`config.mk`:
```
export PLATFORM = asap7
export DESIGN_NAME = branch_resolution_unit
export DESIGN_NICKNAME = d
export VERILOG_FILES = /design/src/rtl/branch_resolution_unit.sv
export SDC_FILE = /design/constraint.sdc
export NUM_CORES = 1
export LEC_CHECK = 0
export ABC_CLOCK_PERIOD_IN_PS = 1810
export BUFFER_PORTS_ARGS = -buffer_cell BUFx2_ASAP7_75t_R
export CAP_MARGIN = 5
export CORE_ASPECT_RATIO = 0.6
export CORE_MARGIN = 1
export CORE_UTILIZATION = 65
export CORNER = TC
export CTS_CLUSTER_SIZE = 30
export DETAILED_ROUTE_END_ITERATION = 8
export GPL_TIMING_DRIVEN = 0
export PLACE_DENSITY = 0.88
export SYNTH_ARGS = -nofsm -noshare
export SYNTH_HDL_FRONTEND = slang
export SYNTH_SLANG_ARGS = --single-unit
```
`constraint.sdc`:
```
# times in ps, capacitances in fF
create_clock -name clk -period 1810 [get_ports clk]
set_input_delay 0 -clock clk [delete_from_list [all_inputs] [get_ports clk]]
set_output_delay 0 -clock clk [all_outputs]
set_load 5 [all_outputs]
```
`src/rtl/branch_resolution_unit.sv`:
```
// Branch resolution unit: tracks each fetched instruction's predicted next PC,
// checks it against the EX outcome, redirects/flushes on mispredict and trains the predictor.
`ifndef DataBusBits
`define DataBusBits 64
`endif

module branch_resolution_unit #(
    parameter int DEPTH        = 4,
    parameter int FLUSH_CYCLES = 2,
    parameter int CNT_W        = 32
) (
    input  logic                    clk,
    input  logic                    reset,
    input  logic                    fetch_valid,
    input  logic [`DataBusBits-1:0] fetch_pc,
    input  logic [`DataBusBits-1:0] fetch_pred,
    output logic                    fetch_stall,
    input  logic                    res_valid,
    input  logic                    res_is_cti,
    input  logic                    res_taken,
    input  logic [`DataBusBits-1:0] res_target,
    output logic                    redirect_valid,
    output logic [`DataBusBits-1:0] redirect_pc,
    output logic                    flush,
    output logic                    bp_we,
    output logic                    bp_taken,
    output logic [`DataBusBits-1:0] bp_pc,
    output logic [`DataBusBits-1:0] bp_target,
    output logic [CNT_W-1:0]        cti_count,
    output logic [CNT_W-1:0]        mispred_count,
    output logic                    underflow_err
);

    localparam int PTR_W = (DEPTH > 1) ? $clog2(DEPTH) : 1;
    localparam int CQ_W  = PTR_W + 1;
    localparam int REC_W = $clog2(FLUSH_CYCLES + 1);

    typedef enum logic {NORMAL, RECOVER} state_t;

    state_t                  state;
    logic [REC_W-1:0]        recCnt;
    logic [PTR_W-1:0]        head;
    logic [PTR_W-1:0]        tail;
    logic [CQ_W-1:0]         count;
    logic [`DataBusBits-1:0] pcQ   [DEPTH];
    logic [`DataBusBits-1:0] predQ [DEPTH];

    logic                    full;
    logic                    resolveOk;
    logic                    mispredict;
    logic                    pushOk;
    logic [`DataBusBits-1:0] headPc;
    logic [`DataBusBits-1:0] actualNext;

    // A full queue still accepts a push when the head pops in the same cycle.
    always_comb begin
        full        = (count == CQ_W'(DEPTH));
        fetch_stall = full | (state == RECOVER);
        flush       = (state == RECOVER);
        headPc      = pcQ[head];
        resolveOk   = res_valid & (count != '0) & (state == NORMAL);
        actualNext  = (res_is_cti & res_taken) ? res_target
                                               : headPc + `DataBusBits'(4);
        mispredict  = resolveOk & (actualNext != predQ[head]);
        pushOk      = fetch_valid & (state == NORMAL) & ~mispredict & (~full | resolveOk);
    end

    always_ff @(posedge clk) begin
        if (pushOk) begin
            pcQ[tail]   <= fetch_pc;
            predQ[tail] <= fetch_pred;
        end
    end

    always_ff @(posedge clk or negedge reset) begin
        if (!reset) begin
            state          <= NORMAL;
            recCnt         <= '0;
            head           <= '0;
            tail           <= '0;
            count          <= '0;
            redirect_valid <= 1'b0;
            redirect_pc    <= '0;
            bp_we          <= 1'b0;
            bp_taken       <= 1'b0;
            bp_pc          <= '0;
            bp_target      <= '0;
            cti_count      <= '0;
            mispred_count  <= '0;
            underflow_err  <= 1'b0;
        end else begin
            redirect_valid <= 1'b0;
            bp_we          <= 1'b0;

            case (state)
                NORMAL: begin
                    if (mispredict) begin
                        state          <= RECOVER;
                        recCnt         <= REC_W'(FLUSH_CYCLES - 1);
                        head           <= '0;
                        tail           <= '0;
                        count          <= '0;
                        redirect_valid <= 1'b1;
                        redirect_pc    <= actualNext;
                    end else begin
                        if (resolveOk) head <= head + PTR_W'(1);
                        if (pushOk)    tail <= tail + PTR_W'(1);
                        if (pushOk && !resolveOk)      count <= count + CQ_W'(1);
                        else if (!pushOk && resolveOk) count <= count - CQ_W'(1);
                    end
                    if (res_valid && count == '0) underflow_err <= 1'b1;
                end
                RECOVER: begin
                    if (recCnt == '0) state  <= NORMAL;
                    else              recCnt <= recCnt - REC_W'(1);
                end
                default: state <= NORMAL;
            endcase

            // Training and statistics only see resolves accepted in NORMAL.
            if (resolveOk && res_is_cti) begin
                bp_we     <= 1'b1;
                bp_pc     <= headPc;
                bp_target <= res_target;
                bp_taken  <= res_taken;
                if (cti_count != '1) cti_count <= cti_count + CNT_W'(1);
            end
            if (mispredict && mispred_count != '1)
                mispred_count <= mispred_count + CNT_W'(1);
        end
    end

endmodule

```
==> impl_metrics.csv, run 1 <==
group,metric,value,unit
sta,final_max_slew_viol_count,0,
clock_tree,cts_tree,"done",
grt,maximum_number_of_pins_on_one_net_before_global_route_repair,109,
floorplanning,start_util,65.9,%
floorplanning,die_width,42.5,um
clock_tree,clock-sinks,782,
grt,globalRoute.totalOverflow,0,
critical_path,crit_chain,"BUFx12f, BUFx3, BUFx4f, BUFx4f, BUFx3, BUFx2, BUFx2, BUFx2, NOR2x1, AO21x1, AO21x1, XOR2x2, AND5x1, AND5x1, AO21x2, BUFx6f, BUFx6f, BUFx3, AND3x1, BUFx2, AO21x1, BUFx2",
sta,final.setup.tns,0,ps
placement,dp.final_hpwl,18.1,mm
sta,timing.fmax,1.08,GHz
routing,wl_m2,5.99,mm
routing,totalWireLength,26.0,mm
placement,dpl.cell_count,5935,
worst_hold_path,timing.hold.worst.class,"primary input to flip-flop",
routing,wl_per_cell,3.67,um
placement,post-place-ws,969,ps
critical_path,crit_family,"buffers and inverters",
routing,firstDrtPassIters,5,
sta,layout_worst_path_cycle_share,51.0,%
floorplanning,die_y,26.3,um
critical_path,path_depth,22,
critical_path,start_kind,"flip-flop",
critical_path,slowest_delay,82,ps
floorplanning,design.die.area,1120,sq um
routing,wl_m4,7.57,mm
worst_hold_path,worstHoldStart,"fetch_pc[39]",
sta,setup_viol,0,
job,max_cap_viol_count,0,
critical_path,ff2ff_path_depth,22,
critical_path,cp_data_required_time,1896,ps
grt,grt_first_pass_wirelength,35.6,mm
clock_tree,cts.repair_timing.setup_buffer_count,0,
placement,place.gp.congestion,0.743,
logic_synthesis,synth-seq-cells,782,
layout,final-instance-count-excl-fill,7079,
logic_synthesis,syn_area_per_cell,0.128,sq um
floorplanning,ioPinCount,460,
logic_synthesis,ys_seq_area_share,39.3,%
critical_path,worst_path_most_repeated_cell,"BUFx2_ASAP7_75t_R",
run_status,status,"finished clean",
routing,detailroute.via_count,64800,
critical_path,critical_path.max_fanout,10,
logic_synthesis,yosys_warnings,1,
power_and_ir_drop,worst_case_vdd_ir_drop,0.00178,V
clock_tree,worst_skew_pair.late_latency,107,ps
routing,drt_iter0_drc,2437,
layout,multiInputGateArea,316,sq um
logic_synthesis,synth_cells,4984,
logic_synthesis,synthArstFlopShare,34.5,%
critical_path,criticalPathCategory,"flip-flop to flip-flop",
clock_tree,cts-root-buf,"BUFx8_ASAP7_75t_R",
layout,num_antenna_cells,0,
placement,placed_area,693,sq um
critical_path,r2r_start,"head[0]$_DFFE_PN0P_",
power_and_ir_drop,total_leakage_power,0.636,uW
routing,drt.antenna.violating_nets,0,
critical_path,critical_path.startpoint,"head[0]$_DFFE_PN0P_",
placement,io_buffer_count,457,
logic_synthesis,synth_area,640,sq um
routing,drc_errors,0,
grt,global_route.usage.total,26.6,%
layout,finalInstanceArea,787,sq um
layout,final_layout_size_suffix_gt1_share,42.7,%
critical_path,worstPathArrival,1009,ps
sta,worst_slew_pin_slew,252,ps
sta,timing.clock.skew,13.1,ps
layout,flow.area_growth_from_synthesis,23.0,%
logic_synthesis,synth_top_area_share,23.3,%
sta,timing.final.crit_period,922,ps
clock_tree,path_clk_slew,24,ps
clock_tree,ctsHtreeMaxLevel,2,
worst_hold_path,worst_hold_path.num_cells,7,
logic_synthesis,ys_types,54,
critical_path,capturing_element_type_of_the_critical_path,"flip-flop",
routing,route.m3.wl,10.5,mm
power_and_ir_drop,pwr_density_cell,4420,nW/um^2
critical_path,worstPathBufferInverterCount,13,
clock_tree,cts-root-to-sink-buffers,3,
logic_synthesis,yosys.area.top_type,"DFFHQNx1_ASAP7_75t_R",
sta,report.final.hold_viol_count,0,
layout,net_count_of_the_finished_layout,7026,
sta,max-slew-margin-rel,21.3,%
floorplanning,core_area,972,sq um
logic_synthesis,dominant_synthesized_flop_cell,"DFFHQNx1_ASAP7_75t_R",
power_and_ir_drop,totalPowerFinal,3480,uW
logic_synthesis,synth_area_leaders,"DFFHQNx1_ASAP7_75t_R 23%, DFFASRHQNx1_ASAP7_75t_R 16%, AND3x1_ASAP7_75t_R 7.7%, AO32x1_ASAP7_75t_R 6.9%, INVx1_ASAP7_75t_R 5.6%",
floorplanning,std_cell_rows,89,
sta,grt_setup_unrepaired,"false",
grt,vias_in_the_first_global_route,54500,
critical_path,crit_path_top_delay_cell,"DFFASRHQNx1_ASAP7_75t_R",
sta,post-route-worst-setup-slack,888,ps
layout,fillerInstances,4083,
routing,routed_via_density,9.15,
layout,area_taken_by_flip_flops_and_latches,252,sq um
clock_tree,cts_inserted_buffers,38,
-- cells in the final DEF, fill, tap and decap left out, drive strengths merged, types with 27 or more instances in the layout --
cell,count
OA211,142
AO211,78
NOR2,96
AND2,234
OAI21,31
AND3,567
OR3,74
AND5,27
OR2,110
OA21,138
DFFHQN,512
AOI211,49
TIEHI,270
AO21,388
INV,828
BUF,2029
AND4,55
NAND2,235
OR4,54
XNOR2,96
DFFASRHQN,270
AOI21,29
AO32,378
-- layer usage --
layer,vias to the layer above,track usage (%),part of all wire (%)
M7,-,0.0397,0.058
M3,10200,46.1,40
M2,31500,54.1,23
M4,1932,24.1,29
M6,17,1.28,1.6
M1,20700,-,-
M5,365,7.69,5.8
-- logic make-up after synthesis --
family / count (synthesis) / synth area share, %
simple gates: 1489 / 21.2
compound gates: 1343 / 25.3
buf+inv: 1255 / 11.3
flops: 782 / 39.3
xor+xnor: 114 / 2.86
other cells: 1 / 0.00683
-- report_power, final --
group / switching [uW] / internal [uW] / total (uW)
clock network: 190 / 171 / 361
registers: 130 / 897 / 1030
logic: 1210 / 877 / 2090
-- Yosys cell counts (13+ instances only) --
cell type,number
NOR2x1_ASAP7_75t_R,96
OR2x2_ASAP7_75t_R,109
BUFx3_ASAP7_75t_R,67
AND2x2_ASAP7_75t_R,234
BUFx6f_ASAP7_75t_R,36
BUFx2_ASAP7_75t_R,325
OA211x2_ASAP7_75t_R,142
OR5x1_ASAP7_75t_R,17
DFFASRHQNx1_ASAP7_75t_R,270
NAND2x1_ASAP7_75t_R,234
OAI21x1_ASAP7_75t_R,31
AOI211x1_ASAP7_75t_R,49
AND4x1_ASAP7_75t_R,53
AO211x2_ASAP7_75t_R,78
OR3x1_ASAP7_75t_R,74
NAND3x1_ASAP7_75t_R,17
XOR2x2_ASAP7_75t_R,18
AOI22x1_ASAP7_75t_R,18
DFFHQNx1_ASAP7_75t_R,512
AO31x2_ASAP7_75t_R,22
AO21x1_ASAP7_75t_R,387
AND3x1_ASAP7_75t_R,564
AOI21x1_ASAP7_75t_R,29
AND5x1_ASAP7_75t_R,23
OA21x2_ASAP7_75t_R,138
AO22x1_ASAP7_75t_R,13
OR4x1_ASAP7_75t_R,54
INVx1_ASAP7_75t_R,813
AO32x1_ASAP7_75t_R,378
XNOR2x2_ASAP7_75t_R,95
-- worst reg2reg max path, stage by stage (launching register included) --
cell                     delay, ps
DFFASRHQNx1_ASAP7_75t_R         82
BUFx12f_ASAP7_75t_R             33
BUFx3_ASAP7_75t_R               37
BUFx4f_ASAP7_75t_R              38
BUFx4f_ASAP7_75t_R              43
BUFx3_ASAP7_75t_R               41
BUFx2_ASAP7_75t_R               54
BUFx2_ASAP7_75t_R               60
BUFx2_ASAP7_75t_R               68
NOR2x1_ASAP7_75t_R              28
AO21x1_ASAP7_75t_R              25
AO21x1_ASAP7_75t_R              33
XOR2x2_ASAP7_75t_R              44
AND5x1_ASAP7_75t_R              41
AND5x1_ASAP7_75t_R              38
AO21x2_ASAP7_75t_R              38
BUFx6f_ASAP7_75t_R              34
BUFx6f_ASAP7_75t_R              36
BUFx3_ASAP7_75t_R               50
AND3x1_ASAP7_75t_R              31
BUFx2_ASAP7_75t_R               18
AO21x1_ASAP7_75t_R              15
BUFx2_ASAP7_75t_R               19
-- registers in the layout, summed over array words and instances (netlist names) --
name / count
pcQ: 256
predQ: 256
bp_pc: 64
bp_target: 64
redirect_pc: 64
cti_count: 32
mispred_count: 32
count: 3
head: 2
recCnt: 2
tail: 2
bp_taken: 1
bp_we: 1
flush: 1
redirect_valid: 1
underflow_err: 1
-- repair_timing --
action / 4_1_cts / 5_1_grt
setup endpoints to repair: 0 / 0
hold buffers: 1076 / 0
hold endpoints to repair: 914 / 0
-- cell type report --
type	instances	area share [%]
Inverter	816	4.55
Multi-Input combinational cell	2946	40.1
Tie cell	270	1.50
Clock buffer	55	1.83
Timing Repair Buffer	1535	14.3
Buffer	439	4.66
Sequential cell	782	32.0
Tap cell	223	0.826
Clock inverter	13	0.187
-- stage by stage --
step / util [%] / hold WS (ps)
6_report: 81.0 / 1.33
5_1_grt: 81.0 / 1.93
4_1_cts: 81.0 / 0.0199
3_5_place_dp: 71.3 / 13.9
3_3_place_gp: 71.2 / 41.1
2_1_floorplan: - / -21.2
-- final timing paths --
path	slack, ps	to
max in group asynchronous	1643	cti_count[12]$_DFFE_PN0P_
hold / removal	1	pcQ[2][39]$_DFFE_PP_
setup / recovery	888	pcQ[3][33]$_DFFE_PP_
hold reg to reg	62	mispred_count[31]$_DFFE_PN0P_
min in group asynchronous	21	bp_target[40]$_DFFE_PN0P_
setup reg to reg	888	pcQ[3][33]$_DFFE_PP_
Power figures use the tool's default switching activity.
==> run 2, diff against run 1 <==
Settings changed: ABC_AREA from default to 1, ABC_CLOCK_PERIOD_IN_PS 1810 to 830, CORE_UTILIZATION 65 to 56, PLACE_DENSITY 0.88 to 0.8.
Clock period 1810 ps to 830 ps, I/O delays scaled along.
==> impl_metrics.csv, run 2 <==
group,metric,value,unit
critical_path,criticalPathCategory,"flip-flop to flip-flop",
floorplanning,die_y,32.4,um
run_status,violations,"setup timing",
layout,fillerInstances,7602,
placement,io_buffer_count,330,
layout,layout_common_cells,"1,728 x BUFx2_ASAP7_75t_R, 897 x INVx1_ASAP7_75t_R, 814 x OAI21x1_ASAP7_75t_R",
grt,vias_in_the_first_global_route,58500,
clock_tree,cts_inserted_buffers,42,
logic_synthesis,ys_top_cells_by_count,"897 x INVx1_ASAP7_75t_R, 814 x OAI21x1_ASAP7_75t_R, 788 x NOR2x1_ASAP7_75t_R",
sta,timing.fmax,1.20,GHz
layout,layout.core_utilization,66.1,%
critical_path,slowest_delay,62,ps
power_and_ir_drop,pwr_density_cell,8940,nW/um^2
power_and_ir_drop,worst_case_vdd_ir_drop,0.00365,V
floorplanning,core_area,1530,sq um
critical_path,worstPathArrival,919,ps
grt,global_route.usage.total,18.0,%
worst_hold_path,timing.hold.worst.class,"primary input to flip-flop",
routing,routed_via_density,7.85,
placement,dpl.cell_count,7334,
power_and_ir_drop,total_leakage_power,0.781,uW
layout,most_common_library_cell_in_the_layout_ignoring_fill_and_taps,"BUFx2_ASAP7_75t_R",
placement,place.gp.congestion,0.726,
logic_synthesis,dominant_synthesized_flop_cell,"DFFHQNx1_ASAP7_75t_R",
routing,wl_m2,9.16,mm
critical_path,cp_data_required_time,918,ps
clock_tree,ctsHtreeMaxLevel,2,
routing,route.m3.wl,11.4,mm
logic_synthesis,synth_top_area_share,17.3,%
floorplanning,std_cell_rows,112,
logic_synthesis,synth_area,862,sq um
grt,maximum_number_of_pins_on_one_net_before_global_route_repair,78,
critical_path,crit_path_top_delay_cell,"DFFASRHQNx1_ASAP7_75t_R",
logic_synthesis,ys_seq_area_share,29.2,%
sta,layout_worst_path_cycle_share,100,%
routing,drt.antenna.violating_nets,0,
layout,layout_top_registers,"pcQ: 256 flops, predQ: 256 flops",
logic_synthesis,synth-seq-cells,782,
routing,wl_per_cell,3.08,um
sta,fin_hold_ws,5.04,ps
clock_tree,cts_tree,"done",
clock_tree,path_clk_slew,19,ps
critical_path,start_kind,"flip-flop",
run_status,status,"complete, but fails checks",
layout,final-instance-count-excl-fill,8493,
routing,totalWireLength,26.2,mm
layout,num_antenna_cells,0,
placement,post-place-ws,36.4,ps
critical_path,capturing_element_type_of_the_critical_path,"flip-flop",
routing,drt_iter0_drc,1223,
sta,post-route-worst-setup-slack,-1.71,ps
routing,firstDrtPassIters,4,
sta,worst_slew_pin_slew,271,ps
logic_synthesis,synth_area_leaders,"DFFHQNx1_ASAP7_75t_R 17%, DFFASRHQNx1_ASAP7_75t_R 12%, NAND3x2_ASAP7_75t_R 11%, OAI21x1_ASAP7_75t_R 11%, NOR2x1_ASAP7_75t_R 8.0%",
floorplanning,ioPinCount,460,
placement,dp.final_hpwl,20.1,mm
grt,grt_first_pass_wirelength,37.0,mm
sta,timing.final.crit_period,832,ps
job,max_cap_viol_count,0,
clock_tree,clock-sinks,782,
logic_synthesis,yosys.area.top_type,"DFFHQNx1_ASAP7_75t_R",
layout,final_layout_size_suffix_gt1_share,36.1,%
routing,wl_m4,4.78,mm
critical_path,critical_path.max_fanout,10,
layout,net_count_of_the_finished_layout,8319,
sta,timing.clock.skew,13.6,ps
logic_synthesis,ys_types,40,
logic_synthesis,synthArstFlopShare,34.5,%
layout,area_taken_by_flip_flops_and_latches,252,sq um
sta,setup_viol,3,
logic_synthesis,yosysMostFrequentCell,"INVx1_ASAP7_75t_R",
layout,flow.area_growth_from_synthesis,17.3,%
layout,multiInputGateArea,514,sq um
floorplanning,start_util,56.3,%
logic_synthesis,yosys_warnings,1,
routing,detailroute.via_count,66700,
sta,final_max_slew_viol_count,0,
sta,max-slew-margin-rel,15.5,%
routing,drc_errors,0,
clock_tree,cts-root-to-sink-buffers,3,
floorplanning,die_width,52.7,um
clock_tree,worst_skew_pair.late_latency,97,ps
sta,report.final.hold_viol_count,0,
logic_synthesis,syn_area_per_cell,0.135,sq um
logic_synthesis,synth_cells,6394,
clock_tree,cts-root-buf,"BUFx16f_ASAP7_75t_R",
floorplanning,design.die.area,1710,sq um
grt,globalRoute.totalOverflow,0,
==> run 2: cell types whose count changed after synthesis, moves of 86 or more <==
cell / delta
AND2x2_ASAP7_75t_R: -206
AND3x1_ASAP7_75t_R: -357
AO32x1_ASAP7_75t_R: -378
AOI21x1_ASAP7_75t_R: +131
NAND2x1_ASAP7_75t_R: +374
NAND2x2_ASAP7_75t_R: +309
NAND3x1_ASAP7_75t_R: +214
NAND3x2_ASAP7_75t_R: +330
NOR2x1_ASAP7_75t_R: +692
OA211x2_ASAP7_75t_R: -142
OA21x2_ASAP7_75t_R: -103
OAI21x1_ASAP7_75t_R: +783
OR2x2_ASAP7_75t_R: -86
==> run 2: kinds of logic after synthesis <==
| group | synth area share (%) |
|---|---|
| xor+xnor | 1.60 |
| flops | 29.2 |
| other cells | 0.00507 |
| simple gates | 38.7 |
| buf+inv | 11.3 |
| compound gates | 19.2 |
==> run 2: layout make-up <==
cell class	instances	area share (%)
clock inverter	22	0.329
tap	338	0.974
multi-input combinational	4172	50.8
tie	270	1.17
inverter	901	3.91
timing repair buffer	1415	10.3
clock buffer	56	1.93
buffer	537	5.69
sequential	782	24.9
==> run 2: timing repair <==
| action | CTS | global route |
|---|---|---|
| hold buffers | 1064 | 0 |
| endpoints found under the setup margin | 0 | 216 |
| setup buffers | 0 | 18 |
| hold endpoints to repair | 841 | 0 |
| resized for setup | 0 | 11 |
==> run 2: path summary, 6_finish.rpt <==
| kind | cells after the start | slack (ps) | endpoint | start |
|---|---|---|---|---|
| setup reg to reg | 30 | -2 | pcQ[2][48]$_DFFE_PP_ | head[1]$_DFFE_PN0P_ |
| hold reg to reg | 1 | 57 | cti_count[12]$_DFFE_PN0P_ | cti_count[12]$_DFFE_PN0P_ |
| setup / recovery | 30 | -2 | pcQ[2][48]$_DFFE_PP_ | head[1]$_DFFE_PN0P_ |
| max in group asynchronous | 7 | 574 | bp_pc[3]$_DFFE_PN0P_ | reset |
| min in group asynchronous | 5 | 9 | mispred_count[19]$_DFFE_PN0P_ | reset |
| hold / removal | 6 | 5 | pcQ[0][52]$_DFFE_PP_ | fetch_pc[52] |
==> run 2: worst max-delay path, delay by kind of cell, from the launching register on <==
family,cells,cell delay [ps]
simple gates,16,337
buf+inv,10,268
compound gates,4,98
flops,1,62
==> run 2: layer usage <==
layer | global-route usage [%] | up-vias | share of wire, %
M7 | 0 | - | 0
M6 | 0.985 | 2 | 0.91
M5 | 2.15 | 92 | 2.2
M4 | 8.11 | 708 | 18
M3 | 33.2 | 6413 | 44
M2 | 44.5 | 36400 | 35
M1 | - | 23100 | -
==> run 2: metrics by stage <==
| step | area (sq um) | power [uW] | TNS (ps) |
|---|---|---|---|
| after global placement | 908 | 7650 | 0 |
| final | 1010 | 9040 | -3.47 |
| after floorplan | 874 | 6800 | 0 |
| after global routing | 1010 | 9230 | -1.10 |
| after CTS | 1010 | 8910 | 0 |
| after detailed placement | 909 | 7720 | 0 |
==> run 2: power by group <==
part	total (uW)	internal [uW]	leakage (uW)	switching, uW
registers	2190	1910	0.161	276
clock network	979	541	0.0342	438
logic	5870	2060	0.585	3810
